The PDK used here is ASAP7 with modified .lib files: the timing, capacitance and power values were changed, while the .lef, .gds and wire RC files are unchanged. All results below are for the modified .lib, and differ from what the original PDK gives.

$ cat src/rtl/mem_xfer_unit_if.sv
// Memory-side req/ack bus of the load/store sequencer.
// The sequencer drives the request side; the memory answers with ack and read data.
interface mem_xfer_unit_if;
    logic        mem_req;
    logic        mem_we;
    logic [15:0] mem_addr;
    logic [15:0] mem_wdata;
    logic [15:0] mem_rdata;
    logic        mem_ack;

    modport master (
        output mem_req,
        output mem_we,
        output mem_addr,
        output mem_wdata,
        input  mem_rdata,
        input  mem_ack
    );

    modport slave (
        input  mem_req,
        input  mem_we,
        input  mem_addr,
        input  mem_wdata,
        output mem_rdata,
        output mem_ack
    );
endinterface

$ cat src/rtl/mem_xfer_unit.sv
// Load/store sequencer between the register file (load/ldm/rw/out) and data memory.
// Moves one word per transfer through IDLE -> SEL -> CAPT -> REQ -> DONE with a bounded ack wait.
module mem_xfer_unit #(
    parameter int unsigned TIMEOUT = 16
) (
    input  logic        clk,
    input  logic        rst,
    input  logic        start,
    input  logic        op,
    input  logic        sel,
    input  logic [15:0] addr,
    input  logic [15:0] reg_data,
    output logic        rw,
    output logic [15:0] load,
    output logic        ldm,
    output logic        busy,
    output logic        done,
    output logic        err,
    mem_xfer_unit_if.master mem
);

    typedef enum logic [2:0] {StIdle, StSel, StCapt, StReq, StDone} state_e;

    localparam logic [7:0] CntMax = 8'(TIMEOUT - 1);

    state_e      state_q, state_d;
    logic        op_q, op_d;
    logic [15:0] addr_q, addr_d;
    logic        rw_q, rw_d;
    logic [15:0] load_q, load_d;
    logic        ldm_q, ldm_d;
    logic        done_q, done_d;
    logic        err_q, err_d;
    logic        req_q, req_d;
    logic        we_q, we_d;
    logic [15:0] maddr_q, maddr_d;
    logic [15:0] wdata_q, wdata_d;
    logic [7:0]  cnt_q, cnt_d;

    always_ff @(posedge clk or posedge rst) begin
        if (rst) begin
            state_q <= StIdle;
            op_q    <= 1'b0;
            addr_q  <= 16'h0000;
            rw_q    <= 1'b0;
            load_q  <= 16'h0000;
            ldm_q   <= 1'b0;
            done_q  <= 1'b0;
            err_q   <= 1'b0;
            req_q   <= 1'b0;
            we_q    <= 1'b0;
            maddr_q <= 16'h0000;
            wdata_q <= 16'h0000;
            cnt_q   <= 8'h00;
        end else begin
            state_q <= state_d;
            op_q    <= op_d;
            addr_q  <= addr_d;
            rw_q    <= rw_d;
            load_q  <= load_d;
            ldm_q   <= ldm_d;
            done_q  <= done_d;
            err_q   <= err_d;
            req_q   <= req_d;
            we_q    <= we_d;
            maddr_q <= maddr_d;
            wdata_q <= wdata_d;
            cnt_q   <= cnt_d;
        end
    end

    always_comb begin
        state_d = state_q;
        op_d    = op_q;
        addr_d  = addr_q;
        rw_d    = rw_q;
        load_d  = load_q;
        ldm_d   = 1'b0;
        done_d  = 1'b0;
        err_d   = 1'b0;
        req_d   = req_q;
        we_d    = we_q;
        maddr_d = maddr_q;
        wdata_d = wdata_q;
        cnt_d   = cnt_q;

        unique case (state_q)
            StIdle: begin
                if (start) begin
                    op_d    = op;
                    addr_d  = addr;
                    rw_d    = sel;
                    state_d = StSel;
                end
            end
            // rw settles here so the registered register-file output is valid in CAPT.
            StSel: state_d = StCapt;
            StCapt: begin
                wdata_d = reg_data;
                maddr_d = addr_q;
                we_d    = op_q;
                req_d   = 1'b1;
                cnt_d   = 8'h00;
                state_d = StReq;
            end
            StReq: begin
                // Ack takes priority over a timeout firing in the same cycle.
                if (mem.mem_ack) begin
                    if (!op_q) begin
                        load_d = mem.mem_rdata;
                        ldm_d  = 1'b1;
                    end
                    req_d   = 1'b0;
                    done_d  = 1'b1;
                    state_d = StDone;
                end else if (cnt_q == CntMax) begin
                    req_d   = 1'b0;
                    done_d  = 1'b1;
                    err_d   = 1'b1;
                    state_d = StDone;
                end else begin
                    cnt_d = cnt_q + 8'd1;
                end
            end
            StDone: state_d = StIdle;
            default: state_d = StIdle;
        endcase
    end

    assign rw            = rw_q;
    assign load          = load_q;
    assign ldm           = ldm_q;
    assign busy          = (state_q != StIdle);
    assign done          = done_q;
    assign err           = err_q;
    assign mem.mem_req   = req_q;
    assign mem.mem_we    = we_q;
    assign mem.mem_addr  = maddr_q;
    assign mem.mem_wdata = wdata_q;

endmodule

$ cat src/flat_wrapper.sv
// flat-port wrapper written by rule: the top's interface ports become plain ports
module mem_xfer_unit_flat 
#(
    parameter int unsigned TIMEOUT = 16
)
  (clk, rst, start, op, sel, addr, reg_data, rw, load, ldm, busy, done, err, mem_mem_req, mem_mem_we, mem_mem_addr, mem_mem_wdata, mem_mem_rdata, mem_mem_ack);
  mem_xfer_unit_if mem_i ();
  input  logic clk;
  input  logic rst;
  input  logic start;
  input  logic op;
  input  logic sel;
  input  logic [15:0] addr;
  input  logic [15:0] reg_data;
  output logic rw;
  output logic [15:0] load;
  output logic ldm;
  output logic busy;
  output logic done;
  output logic err;
  output wire logic [$bits(mem_i.mem_req)-1:0] mem_mem_req;
  output wire logic [$bits(mem_i.mem_we)-1:0] mem_mem_we;
  output wire logic [$bits(mem_i.mem_addr)-1:0] mem_mem_addr;
  output wire logic [$bits(mem_i.mem_wdata)-1:0] mem_mem_wdata;
  input wire logic [$bits(mem_i.mem_rdata)-1:0] mem_mem_rdata;
  input wire logic [$bits(mem_i.mem_ack)-1:0] mem_mem_ack;
  assign mem_mem_req = mem_i.mem_req;
  assign mem_mem_we = mem_i.mem_we;
  assign mem_mem_addr = mem_i.mem_addr;
  assign mem_mem_wdata = mem_i.mem_wdata;
  assign mem_i.mem_rdata = mem_mem_rdata;
  assign mem_i.mem_ack = mem_mem_ack;
  mem_xfer_unit #(.TIMEOUT(TIMEOUT)) u_core (.clk(clk), .rst(rst), .start(start), .op(op), .sel(sel), .addr(addr), .reg_data(reg_data), .rw(rw), .load(load), .ldm(ldm), .busy(busy), .done(done), .err(err), .mem(mem_i));
endmodule
$ cat config.mk
export PLATFORM = asap7
export DESIGN_NAME = mem_xfer_unit_flat
export DESIGN_NICKNAME = d
export VERILOG_FILES = /design/src/rtl/mem_xfer_unit_if.sv /design/src/rtl/mem_xfer_unit.sv /design/src/flat_wrapper.sv
export SDC_FILE = /design/constraint.sdc
export NUM_CORES = 1
export LEC_CHECK = 0
export BC_NLDM_LIB_FILES = /design/modified/asap7sc7p5t_AO_RVT_FF_nldm_211120.lib /design/modified/asap7sc7p5t_INVBUF_RVT_FF_nldm_220122.lib /design/modified/asap7sc7p5t_OA_RVT_FF_nldm_211120.lib /design/modified/asap7sc7p5t_SIMPLE_RVT_FF_nldm_211120.lib /design/modified/asap7sc7p5t_SEQ_RVT_FF_nldm_220123.lib
export BUFFER_PORTS_ARGS = -buffer_cell BUFx2_ASAP7_75t_R
export CORE_MARGIN = 1.5
export CORE_UTILIZATION = 40
export CORNER = BC
export DETAILED_ROUTE_END_ITERATION = 6
export GPL_TIMING_DRIVEN = 0
export PLACE_DENSITY = 0.75
export SYNTH_ARGS = -nofsm -noshare
export SYNTH_HDL_FRONTEND = slang
export SYNTH_SLANG_ARGS = --single-unit
$ cat constraint.sdc
# times in ps, capacitances in fF
create_clock -name clk -period 110 [get_ports clk]
set_input_delay 16.5 -clock clk [delete_from_list [all_inputs] [get_ports clk]]
set_output_delay 16.5 -clock clk [all_outputs]
set_load 3 [all_outputs]
$ cat asap7_excerpts/config.mk
# Excerpt of asap7/config.mk
# The design's config.mk overrides what is set with ?=.
export DONT_USE_CELLS          = *x1p*_ASAP7* *xp*_ASAP7*
export DONT_USE_CELLS          += SDF* ICG*
export PLACE_DENSITY ?= 0.60
export MIN_ROUTING_LAYER       ?= M2
export MIN_CLK_ROUTING_LAYER   ?= M4
export MAX_ROUTING_LAYER       ?= M7
$ cat asap7_excerpts/tech.lef
# Excerpt of asap7/lef/asap7_tech_1x_201209.lef
LAYER M2
  TYPE ROUTING ;
  DIRECTION HORIZONTAL ;
  WIDTH 0.018 ;
  PITCH 0.045 0.036 ;
END M2
LAYER M3
  TYPE ROUTING ;
  DIRECTION VERTICAL ;
  PITCH 0.036 ;
  WIDTH 0.018 ;
END M3
LAYER M4
  TYPE ROUTING ;
  DIRECTION HORIZONTAL ;
  PITCH 0.048 ;
  WIDTH 0.024 ;
END M4
LAYER M5
  TYPE ROUTING ;
  DIRECTION VERTICAL ;
  PITCH 0.048 ;
  WIDTH 0.024 ;
END M5
LAYER M6
  TYPE ROUTING ;
  DIRECTION HORIZONTAL ;
  PITCH 0.064 ;
  WIDTH 0.032 ;
END M6
LAYER M7
  TYPE ROUTING ;
  DIRECTION VERTICAL ;
  PITCH 0.064 ;
  WIDTH 0.032 ;
  TYPE ROUTING ;
  DIRECTION VERTICAL ;
END M7
# Excerpt of asap7/lef/asap7sc7p5t_28_R_1x_220121a.lef
SITE asap7sc7p5t
  CLASS CORE ;
  SIZE 0.054 BY 0.270 ;
END asap7sc7p5t
$ cat asap7_excerpts/setRC.tcl
# Excerpt of asap7/setRC.tcl
# Resistance in kohm and capacitance in fF, per um of wire. Final timing uses extracted values instead.
set_layer_rc -layer M2 -resistance 4.62311E-02 -capacitance 1.84542E-01
set_layer_rc -layer M3 -resistance 3.63251E-02 -capacitance 1.53955E-01
set_layer_rc -layer M4 -resistance 2.03083E-02 -capacitance 1.89434E-01
set_layer_rc -layer M5 -resistance 1.93005E-02 -capacitance 1.71593E-01
set_layer_rc -layer M6 -resistance 1.18619E-02 -capacitance 1.76146E-01
set_layer_rc -layer M7 -resistance 1.25311E-02 -capacitance 1.47030E-01
set_wire_rc -signal -resistance 3.23151E-02 -capacitance 1.73323E-01
set_wire_rc -clock -resistance 5.13971E-02 -capacitance 1.44549E-01
$ cat asap7_excerpts/modified/cells.lib
/* Modified .lib (not the original ASAP7 values) */
/* An excerpt, not the whole library; the values are the modified ones that the flow read. Cells:
   for some kinds of gate, the type with the most instances after synthesis. It also covers part of
   the worst setup path after synthesis. Delay tables are given for some arcs of that path, cut to
   the rows and columns near its slews and loads. Of an arc's conditions, only those that set its
   delay on the path are kept. Further tables are examples, with their first few index points only.
   Units and nominal conditions, the same in each file, are given once. Other cells, attributes and
   tables are omitted. */
/* /design/modified/asap7sc7p5t_AO_RVT_FF_nldm_211120.lib (modified) */
library (asap7sc7p5t_AO_RVT_FF_nldm_211120) {
  delay_model : table_lookup;
  capacitive_load_unit (1,ff);
  leakage_power_unit : "1pW";
  time_unit : "1ps";
  voltage_unit : "1V";
  nom_voltage : 0.77;
  lu_table_template (delay_template_7x7_x1) {
    variable_1 : input_net_transition;
    variable_2 : total_output_net_capacitance;
  }
  cell (AO21x1_ASAP7_75t_R) {
    area : 0.08748;
    leakage_power () {
      value : 60.6912;
    }
    pin (Y) {
      direction : output;
      function : "(A1 * A2) + (B)";
      max_capacitance : 46.08;
      timing () {
        related_pin : "A1";
        timing_sense : positive_unate;
        timing_type : combinational;
        cell_rise (delay_template_7x7_x1) {
          index_1 ("5, 10");
          index_2 ("0.72, 1.44");
          values ( \
            "7.01413, 8.30809", \
            "7.51357, 8.80964" \
          );
        }
      }
    }
    pin (A1) {
      direction : input;
      capacitance : 0.669609;
    }
    pin (A2) {
      direction : input;
      capacitance : 0.684907;
    }
    pin (B) {
      direction : input;
      capacitance : 0.68522;
    }
  }
}
/* /design/modified/asap7sc7p5t_INVBUF_RVT_FF_nldm_220122.lib (modified) */
library (asap7sc7p5t_INVBUF_RVT_FF_nldm_211120) {
  lu_table_template (delay_template_7x7_x1) {
    variable_1 : input_net_transition;
    variable_2 : total_output_net_capacitance;
  }
  power_lut_template (power_template_7x7_x1) {
    variable_1 : input_transition_time;
    variable_2 : total_output_net_capacitance;
  }
  cell (BUFx2_ASAP7_75t_R) {
    area : 0.0729;
    leakage_power () {
      value : 50.4476;
    }
    pin (Y) {
      direction : output;
      function : "A";
      max_capacitance : 92.16;
    }
    pin (A) {
      direction : input;
      capacitance : 0.54819;
    }
  }
  cell (BUFx3_ASAP7_75t_R) {
    area : 0.08748;
    pin (Y) {
      direction : output;
      function : "A";
      max_capacitance : 92.16;
      timing () {
        related_pin : "A";
        timing_sense : positive_unate;
        timing_type : combinational;
        cell_rise (delay_template_7x7_x1) {
          index_1 ("5, 10");
          index_2 ("5.76, 11.52, 23.04");
          values ( \
            "15.0367, 19.9794, 29.5422", \
            "16.4279, 21.3635, 30.9276" \
          );
        }
        cell_fall (delay_template_7x7_x1) {
          index_1 ("10, 20, 40");
          index_2 ("5.76, 11.52");
          values ( \
            "16.8427, 21.3063", \
            "19.7123, 24.1878", \
            "24.2066, 28.7702" \
          );
        }
      }
    }
    pin (A) {
      direction : input;
      capacitance : 0.658837;
    }
  }
  cell (INVx1_ASAP7_75t_R) {
    area : 0.04374;
    leakage_power () {
      value : 16.6343;
    }
    pin (Y) {
      direction : output;
      function : "!A";
      max_capacitance : 46.08;
      timing () {
        related_pin : "A";
        timing_sense : negative_unate;
        timing_type : combinational;
        cell_rise (delay_template_7x7_x1) {
          index_1 ("5, 10");
          index_2 ("0.72, 1.44, 2.88");
          values ( \
            "2.83143, 3.90805, 6.01623", \
            "3.63719, 4.82483, 6.92351" \
          );
        }
      }
      internal_power () {
        related_pin : "A";
        rise_power (power_template_7x7_x1) {
          index_1 ("5, 10, 20");
          index_2 ("0.72, 1.44");
          values ( \
            "0.241977, 0.249214", \
            "0.232982, 0.237338", \
            "0.236124, 0.237826" \
          );
        }
      }
    }
    pin (A) {
      direction : input;
      capacitance : 0.717902;
    }
  }
}
/* /design/modified/asap7sc7p5t_OA_RVT_FF_nldm_211120.lib (modified) */
library (asap7sc7p5t_OA_RVT_FF_nldm_211120) {
  lu_table_template (delay_template_7x7_x1) {
    variable_1 : input_net_transition;
    variable_2 : total_output_net_capacitance;
  }
  power_lut_template (power_template_7x7_x1) {
    variable_1 : input_transition_time;
    variable_2 : total_output_net_capacitance;
  }
  cell (OA21x2_ASAP7_75t_R) {
    area : 0.10206;
    leakage_power () {
      value : 106.554;
    }
    pin (Y) {
      direction : output;
      function : "(A1 * B) + (A2 * B)";
      max_capacitance : 92.16;
      timing () {
        related_pin : "B";
        timing_sense : positive_unate;
        timing_type : combinational;
        when : "(A1 * !A2)";
        cell_rise (delay_template_7x7_x1) {
          index_1 ("5, 10");
          index_2 ("1.44, 2.88, 5.76");
          values ( \
            "9.08354, 10.512, 12.9641", \
            "9.59767, 11.0253, 13.4775" \
          );
        }
      }
      internal_power () {
        related_pin : "B";
        when : "(!A1 * A2)";
        rise_power (power_template_7x7_x1) {
          index_1 ("5, 10, 20");
          index_2 ("1.44, 2.88");
          values ( \
            "0.424512, 0.444157", \
            "0.412977, 0.431318", \
            "0.403678, 0.416803" \
          );
        }
      }
    }
    pin (A1) {
      direction : input;
      capacitance : 0.544154;
    }
    pin (A2) {
      direction : input;
      capacitance : 0.570671;
    }
    pin (B) {
      direction : input;
      capacitance : 0.559962;
    }
  }
}
/* /design/modified/asap7sc7p5t_SIMPLE_RVT_FF_nldm_211120.lib (modified) */
library (asap7sc7p5t_SIMPLE_RVT_FF_nldm_250407) {
  lu_table_template (delay_template_7x7) {
    variable_1 : input_net_transition;
    variable_2 : total_output_net_capacitance;
  }
  cell (AND3x1_ASAP7_75t_R) {
    area : 0.08748;
    cell_leakage_power : 50.941;
    leakage_power () {
      value : 50.941;
    }
    pin (Y) {
      direction : output;
      function : "(A * B * C)";
      max_capacitance : 46.08;
    }
    pin (A) {
      direction : input;
      capacitance : 0.666388;
    }
    pin (B) {
      direction : input;
      capacitance : 0.624696;
    }
    pin (C) {
      direction : input;
      capacitance : 0.658325;
    }
  }
  cell (AND3x4_ASAP7_75t_R) {
    area : 0.20412;
    pin (Y) {
      direction : output;
      function : "(A * B * C)";
      max_capacitance : 184.32;
      timing () {
        related_pin : "C";
        timing_sense : positive_unate;
        timing_type : combinational;
        cell_rise (delay_template_7x7) {
          index_1 ("10, 20");
          index_2 ("2.88, 5.76, 11.52");
          values ( \
            "14.2942, 16.2437, 19.4756", \
            "15.2296, 17.177, 20.4075" \
          );
        }
      }
    }
    pin (A) {
      direction : input;
      capacitance : 1.10697;
    }
    pin (B) {
      direction : input;
      capacitance : 1.06152;
    }
    pin (C) {
      direction : input;
      capacitance : 1.09771;
    }
  }
  cell (NAND2x1_ASAP7_75t_R) {
    area : 0.08748;
    cell_leakage_power : 42.3532;
    leakage_power () {
      value : 42.3532;
    }
    pin (Y) {
      direction : output;
      function : "(!A) + (!B)";
      max_capacitance : 46.08;
      timing () {
        related_pin : "B";
        timing_sense : negative_unate;
        timing_type : combinational;
        cell_rise (delay_template_7x7) {
          index_1 ("5, 10, 20");
          index_2 ("0.72, 1.44, 2.88");
          values ( \
            "5.60665, 7.48088, 11.0495", \
            "7.02348, 8.92475, 12.5012", \
            "9.04158, 11.556, 15.5383" \
          );
        }
      }
    }
    pin (A) {
      direction : input;
      capacitance : 0.960292;
    }
    pin (B) {
      direction : input;
      capacitance : 0.961689;
    }
  }
  cell (NAND2x2_ASAP7_75t_R) {
    area : 0.1458;
    pin (Y) {
      direction : output;
      function : "(!A) + (!B)";
      max_capacitance : 92.16;
      timing () {
        related_pin : "B";
        timing_sense : negative_unate;
        timing_type : combinational;
        cell_fall (delay_template_7x7) {
          index_1 ("5, 10");
          index_2 ("2.88, 5.76, 11.52, 23.04");
          values ( \
            "6.06669, 8.74836, 14.0349, 24.546", \
            "7.36897, 10.1013, 15.4007, 25.9283" \
          );
        }
      }
    }
    pin (A) {
      direction : input;
      capacitance : 1.86819;
    }
    pin (B) {
      direction : input;
      capacitance : 1.97737;
    }
  }
  cell (NOR3x1_ASAP7_75t_R) {
    area : 0.16038;
    cell_leakage_power : 35.3953;
    leakage_power () {
      value : 35.3953;
    }
    pin (Y) {
      direction : output;
      function : "(!A * !B * !C)";
      max_capacitance : 46.08;
      timing () {
        related_pin : "A";
        timing_sense : negative_unate;
        timing_type : combinational;
        cell_rise (delay_template_7x7) {
          index_1 ("5, 10");
          index_2 ("0.72, 1.44");
          values ( \
            "4.91183, 6.42306", \
            "5.90941, 7.44089" \
          );
        }
      }
    }
    pin (A) {
      direction : input;
      capacitance : 1.07642;
    }
    pin (B) {
      direction : input;
      capacitance : 1.04737;
    }
    pin (C) {
      direction : input;
      capacitance : 1.0179;
    }
  }
  cell (OR3x1_ASAP7_75t_R) {
    area : 0.08748;
    cell_leakage_power : 37.8595;
    leakage_power () {
      value : 37.8595;
    }
    pin (Y) {
      direction : output;
      function : "(A) + (B) + (C)";
      max_capacitance : 46.08;
      timing () {
        related_pin : "A";
        timing_sense : positive_unate;
        timing_type : combinational;
        cell_rise (delay_template_7x7) {
          index_1 ("5, 10, 20");
          index_2 ("0.72, 1.44");
          values ( \
            "5.19248, 6.27437", \
            "5.92394, 7.00721", \
            "6.92307, 8.02194" \
          );
        }
      }
    }
    pin (A) {
      direction : input;
      capacitance : 0.516419;
    }
    pin (B) {
      direction : input;
      capacitance : 0.484418;
    }
    pin (C) {
      direction : input;
      capacitance : 0.510552;
    }
  }
  cell (TIEHIx1_ASAP7_75t_R) {
    area : 0.04374;
    cell_leakage_power : 0.761064;
    leakage_power () {
      value : 0.761064;
    }
    pin (H) {
      direction : output;
      function : "1";
    }
  }
}
/* /design/modified/asap7sc7p5t_SEQ_RVT_FF_nldm_220123.lib (modified) */
library (asap7sc7p5t_SEQ_RVT_FF_nldm_220123) {
  lu_table_template (delay_template_7x7) {
    variable_1 : input_net_transition;
    variable_2 : total_output_net_capacitance;
  }
  power_lut_template (passive_power_template_7x1) {
    variable_1 : input_transition_time;
  }
  cell (DFFASRHQNx1_ASAP7_75t_R) {
    area : 0.37908;
    leakage_power () {
      value : 93.4288;
    }
    pin (QN) {
      direction : output;
      function : "IQN";
      max_capacitance : 46.08;
      timing () {
        related_pin : "CLK";
        timing_sense : non_unate;
        timing_type : rising_edge;
        cell_rise (delay_template_7x7) {
          index_1 ("5, 10, 20");
          index_2 ("0.72, 1.44");
          values ( \
            "19.2108, 21.0474", \
            "19.9987, 21.8405", \
            "21.4067, 23.2488" \
          );
        }
      }
    }
    pin (CLK) {
      direction : input;
      capacitance : 0.518247;
      internal_power () {
        when : "(!D * !RESETN * !SETN * !QN)";
        rise_power (passive_power_template_7x1) {
          index_1 ("5, 10, 20");
          values ( \
            "0.36795, 0.362626, 0.357469" \
          );
        }
      }
    }
    pin (D) {
      direction : input;
      capacitance : 0.642132;
    }
    pin (RESETN) {
      direction : input;
      capacitance : 0.826996;
    }
    pin (SETN) {
      direction : input;
      capacitance : 1.19939;
    }
    ff (IQN,IQNN) {
      clear : "!SETN";
      clocked_on : "CLK";
      next_state : "!D";
      preset : "!RESETN";
    }
  }
}
(results with the modified .lib)
== The excerpt's cells in the synthesized netlist ==
Instances and area
  DFFASRHQNx1: number 82, area of all instances 31.085 um2
  OA21x2: number 71, area of all instances 7.246 um2
  INVx1: number 70, area of all instances 3.062 um2
  NAND2x1: number 35, area of all instances 3.062 um2
  OR3x1: number 28, area of all instances 2.449 um2
  BUFx2: number 8, area of all instances 0.583 um2
  AND3x1: number 6, area of all instances 0.525 um2
  BUFx3: number 5, area of all instances 0.437 um2
  AO21x1: number 4, area of all instances 0.350 um2
  NOR3x1: number 2, area of all instances 0.321 um2
  NAND2x2: number 2, area of all instances 0.292 um2
  AND3x4: number 1, area of all instances 0.204 um2
  TIEHIx1: number 1, area of all instances 0.044 um2
  other types (17): number 48, area of all instances 5.147 um2
  total: number 363, area of all instances 54.806 um2

== Slew, load and delay along the worst setup path after synthesis ==
OpenSTA, ideal clock, no wires.
Launch
  path type: reg-to-reg
  clock arrival at the launching flip-flop: 0.0 ps
Arc by arc
  DFFASRHQNx1: pins CLK to QN, edge in and out rise to rise, input slew 0.0 ps, load capacitance 0.66 fF, arc delay 18.3 ps
  BUFx3: pins A to Y, edge in and out rise to rise, input slew 6.8 ps, load capacitance 6.23 fF, arc delay 15.9 ps
  AND3x4: pins C to Y, edge in and out rise to rise, input slew 14.5 ps, load capacitance 4.06 fF, arc delay 15.5 ps
  NAND2x2: pins B to Y, edge in and out rise to fall, input slew 8.2 ps, load capacitance 6.43 fF, arc delay 10.2 ps
  BUFx3: pins A to Y, edge in and out fall to fall, input slew 15.9 ps, load capacitance 6.49 fF, arc delay 19.1 ps
  NAND2x1: pins B to Y, edge in and out fall to rise, input slew 13.1 ps, load capacitance 0.56 fF, arc delay 7.2 ps
  OA21x2: pins B to Y, edge in and out rise to rise, input slew 8.7 ps, load capacitance 0.64 fF, arc delay 8.7 ps
At the end point
  arrival time: 94.9 ps
  required time: 102.5 ps
  slack: 7.6 ps

(results with the modified .lib)
==> flow_summary.yaml <==
die:
  die_w_um: 14.71
  die-area_um2: 216.2
  start_util_pct: 41.43
  rows: 42
  die_h_um: 14.71
  core_um2: 132.3
  io_pins: 109
global_routing:
  grt_pass1_wl_um: 2158
  grt_max_degree: 34
  grt_usage_pct: 7.859
  grt_pass1_vias: 4317
  grt_overflow: 0
worst_setup_path:
  r2r-start: "u_core.state_q[0]"
  crit_path_start: "u_core.state_q[0]"
  endpoint_kind: "flop"
  crit_type: "flop to flop"
  cp.arrival_ps: 150
  cp_max_fo: 6
  cp-start-kind: "flop"
  worstPathRequired_ps: 146
clock_network:
  clk_pin_slew_ps: 19
  numCtsBuffers: 9
  tritoncts: "done"
  h-tree-depth: 3
  cts_max_path_buffers: 2
  worstSkewPairLatency_ps: 44
  ctsRootBufferMaster: "BUFx4"
  cts_sinks: 82
sta:
  finalSetupViolCount: 18
  worst_pin_slew_ps: 81.34
  hold_violations: 0
  fin_ws_ps: -4.387
  fin_hold_ws_ps: 1.959
  max_freq_mhz: 8742
  slew_viol_final: 0
  post-route-period-util_pct: 104.0
  grt_setup_unrepaired: "yes"
  slew-limit-headroom_pct: 74.58
  tns_ps: -26.12
  fin_worst_skew_ps: 3.124
  finalCriticalPeriod_ps: 114.4
finish:
  final_area_um2: 79.80
  n_antenna_cell: 0
  syn_to_final_growth_pct: 45.60
  drive_gt1_share_pct: 52.79
  final_cells: 764
  nets: 730
logic_synthesis:
  synth_largest_area_cell: "DFFASRHQNx1"
  seq_area_frac_synth_pct: 56.72
  synth_warnings: 1
  synth-compound-area-share_pct: 16.65
  yosys.area_share.simple_pct: 17.69
  ys_ff_latch: 82
  async_flop_share_pct: 100.0
  ys.flop_type: "DFFASRHQNx1"
  postSynthAreaPerCell_um2: 0.1510
  synthCells: 363
  synth_comb_area_leader: "simple AND/OR/NAND/NOR gates"
  synth.distinct_cells: 30
  syn_area_um2: 54.81
  netlist.area_leader.share_pct: 56.72
  ys_top_cells_by_count: "DFFASRHQNx1 (82), OA21x2 (71), INVx1 (70)"
  synth.most_common_cell: "DFFASRHQNx1"
  ys_top_cells_by_area: "DFFASRHQNx1 (57%), OA21x2 (13%), INVx1 (5.6%)"
  synth-xor-area-share_pct: 0
  synth_adder_area_share_pct: 0
pwr:
  power_frac_clock_pct: 10.2
  p_int_mw: 4.997
  swShare_pct: 30.01
  power.share.sequential_pct: 32.7
  combPwrFrac_pct: 57.1
  power.density_nw_per_um2: 89470
  leakagePower_nw: 24.89
  p_switching_mw: 2.142
  p_total_mw: 7.140
  vdd_drop_max_v: 0.02350
routing:
  final_antenna_net_count: 0
  first_pass_iters: 3
  drt_iter0_markers: 152
  routed_wl_um: 1368
  vias: 4530
  drc: 0
  vias_per_cell: 5.929
  wl_per_cell_um: 1.791
worst_hold_path:
  min_from: "reg_data[7]"
  hp-class: "primary input to flop"
place:
  hpwlAfterDp_um: 920.2
  gp_congestion: 0.5459
  dp_cells: 638
  post_dp_cell_area_um2: 69.31
  io_buffers: 108
run_status:
  violations: "setup timing"
  status: "finished, violations left"
run:
  cap_violations: 0
[worst paths after layout]
path	to	slack, ps	depth (start not counted)
max reg2reg	u_core.state_q[1]	-4	6
max in group asynchronous	u_core.mem.mem_addr[4]	26	5
min	u_core.mem.mem_wdata[7]	2	4
max	u_core.state_q[1]	-4	6
min reg2reg	u_core.mem.mem_req	20	1
min in group asynchronous	u_core.load[15]	10	3
[cell type report]
type                    instances  area, µm²
clock inverters                 3     0.1895
flip-flops and latches         82      31.08
inverters                      71      3.164
clock buffers                  12      1.181
well taps                      84      2.449
multi-input cells             192      18.98
repair buffers                223      17.54
plain buffers                  15      1.618
tie cells                      82      3.587
fillers                       654      52.47
[kinds of logic (layout without fill, tap and decap cells)]
logic type	Yosys count	in the layout
buffers and inverters	89	324
other	1	82
DFF	82	82
and+or+nand+nor	104	105
AOI/OAI and AO/OA	87	87
[worst max-delay path: stages (launching register included)]
cell and delay [ps]:
DFFASRHQNx1 27, BUFx4f 16, BUFx3 13, INVx1 7, AND4x2 21, AO21x2 14, OR2x2 8
[layer usage]
metal  global-route usage, %  routed length [µm]  part of all wire, %
M7                         0                   0                    0
M6                         0                   0                    0
M5                     3.171                  65                  4.8
M4                     2.427                 154                   11
M3                     15.43                 637                   47
M2                     17.57                 511                   37
[power by group through the flow]
| stage | registers [mW] | logic [mW] | clock network, mW |
|---|---|---|---|
| after CTS | 2.33 | 4.08 | 0.743 |
| after detailed placement | 2.37 | 3.66 | 0 |
| after floorplan | 2.34 | 2.86 | 0 |
| after global routing | 2.35 | 4.22 | 0.774 |
| after global placement | 2.36 | 3.62 | 0 |
| final | 2.33 | 4.08 | 0.731 |
[through the flow]
stage | setup slack (ps) | utilization, %
floorplan | 5.446 | -
global placement | -30.97 | 51.92
detailed placement | -2.252 | 52.40
CTS | -10.62 | 60.20
global route | -8.057 | 60.33
finish | -4.387 | 60.33
[registers in the layout (all words and copies together), names as in the netlist]
| name | flops |
|---|---|
| u_core.addr_q | 16 |
| u_core.load | 16 |
| u_core.mem.mem_addr | 16 |
| u_core.mem.mem_wdata | 16 |
| u_core.cnt_q | 8 |
| u_core.state_q | 3 |
| u_core.done | 1 |
| u_core.err | 1 |
| u_core.ldm | 1 |
| u_core.mem.mem_req | 1 |
| u_core.mem.mem_we | 1 |
| u_core.op_q | 1 |
| u_core.rw | 1 |
[what timing repair did]
item / in CTS / in global routing
setup buffers: 12 / 0
endpoints found under the hold margin: 69 / 2
hold buffers: 94 / 2
resized for setup: 26 / 5
endpoints found under the setup margin: 31 / 78
gates cloned: 6 / 0
pin swaps: 3 / 3
[cells in the final DEF, fill, tap and decap left out]
cell type,n
AND3x2,1
AO21x1,4
BUFx6f,14
DFFASRHQNx1,82
OAI21x1,2
INVx3,2
OR5x2,1
BUFx16f,2
BUFx4f,5
OA211x2,4
AND2x2,1
AND3x4,1
OR2x2,18
AND3x1,5
AND4x1,3
BUFx2,212
OA33x2,1
BUFx3,8
TIEHIx1,82
AO21x2,1
NOR2x2,1
OA21x2,71
AOI22x1,2
OR4x1,3
NAND2x2,2
BUFx4,9
AND4x2,1
OR5x1,2
AOI211x1,1
OR3x1,28
NOR3x1,2
NAND2x1,35
AOI21x1,1
INVx1,68
NOR2x1,1
INVx2,4
No activity file was read; power rests on OpenSTA's default activity.
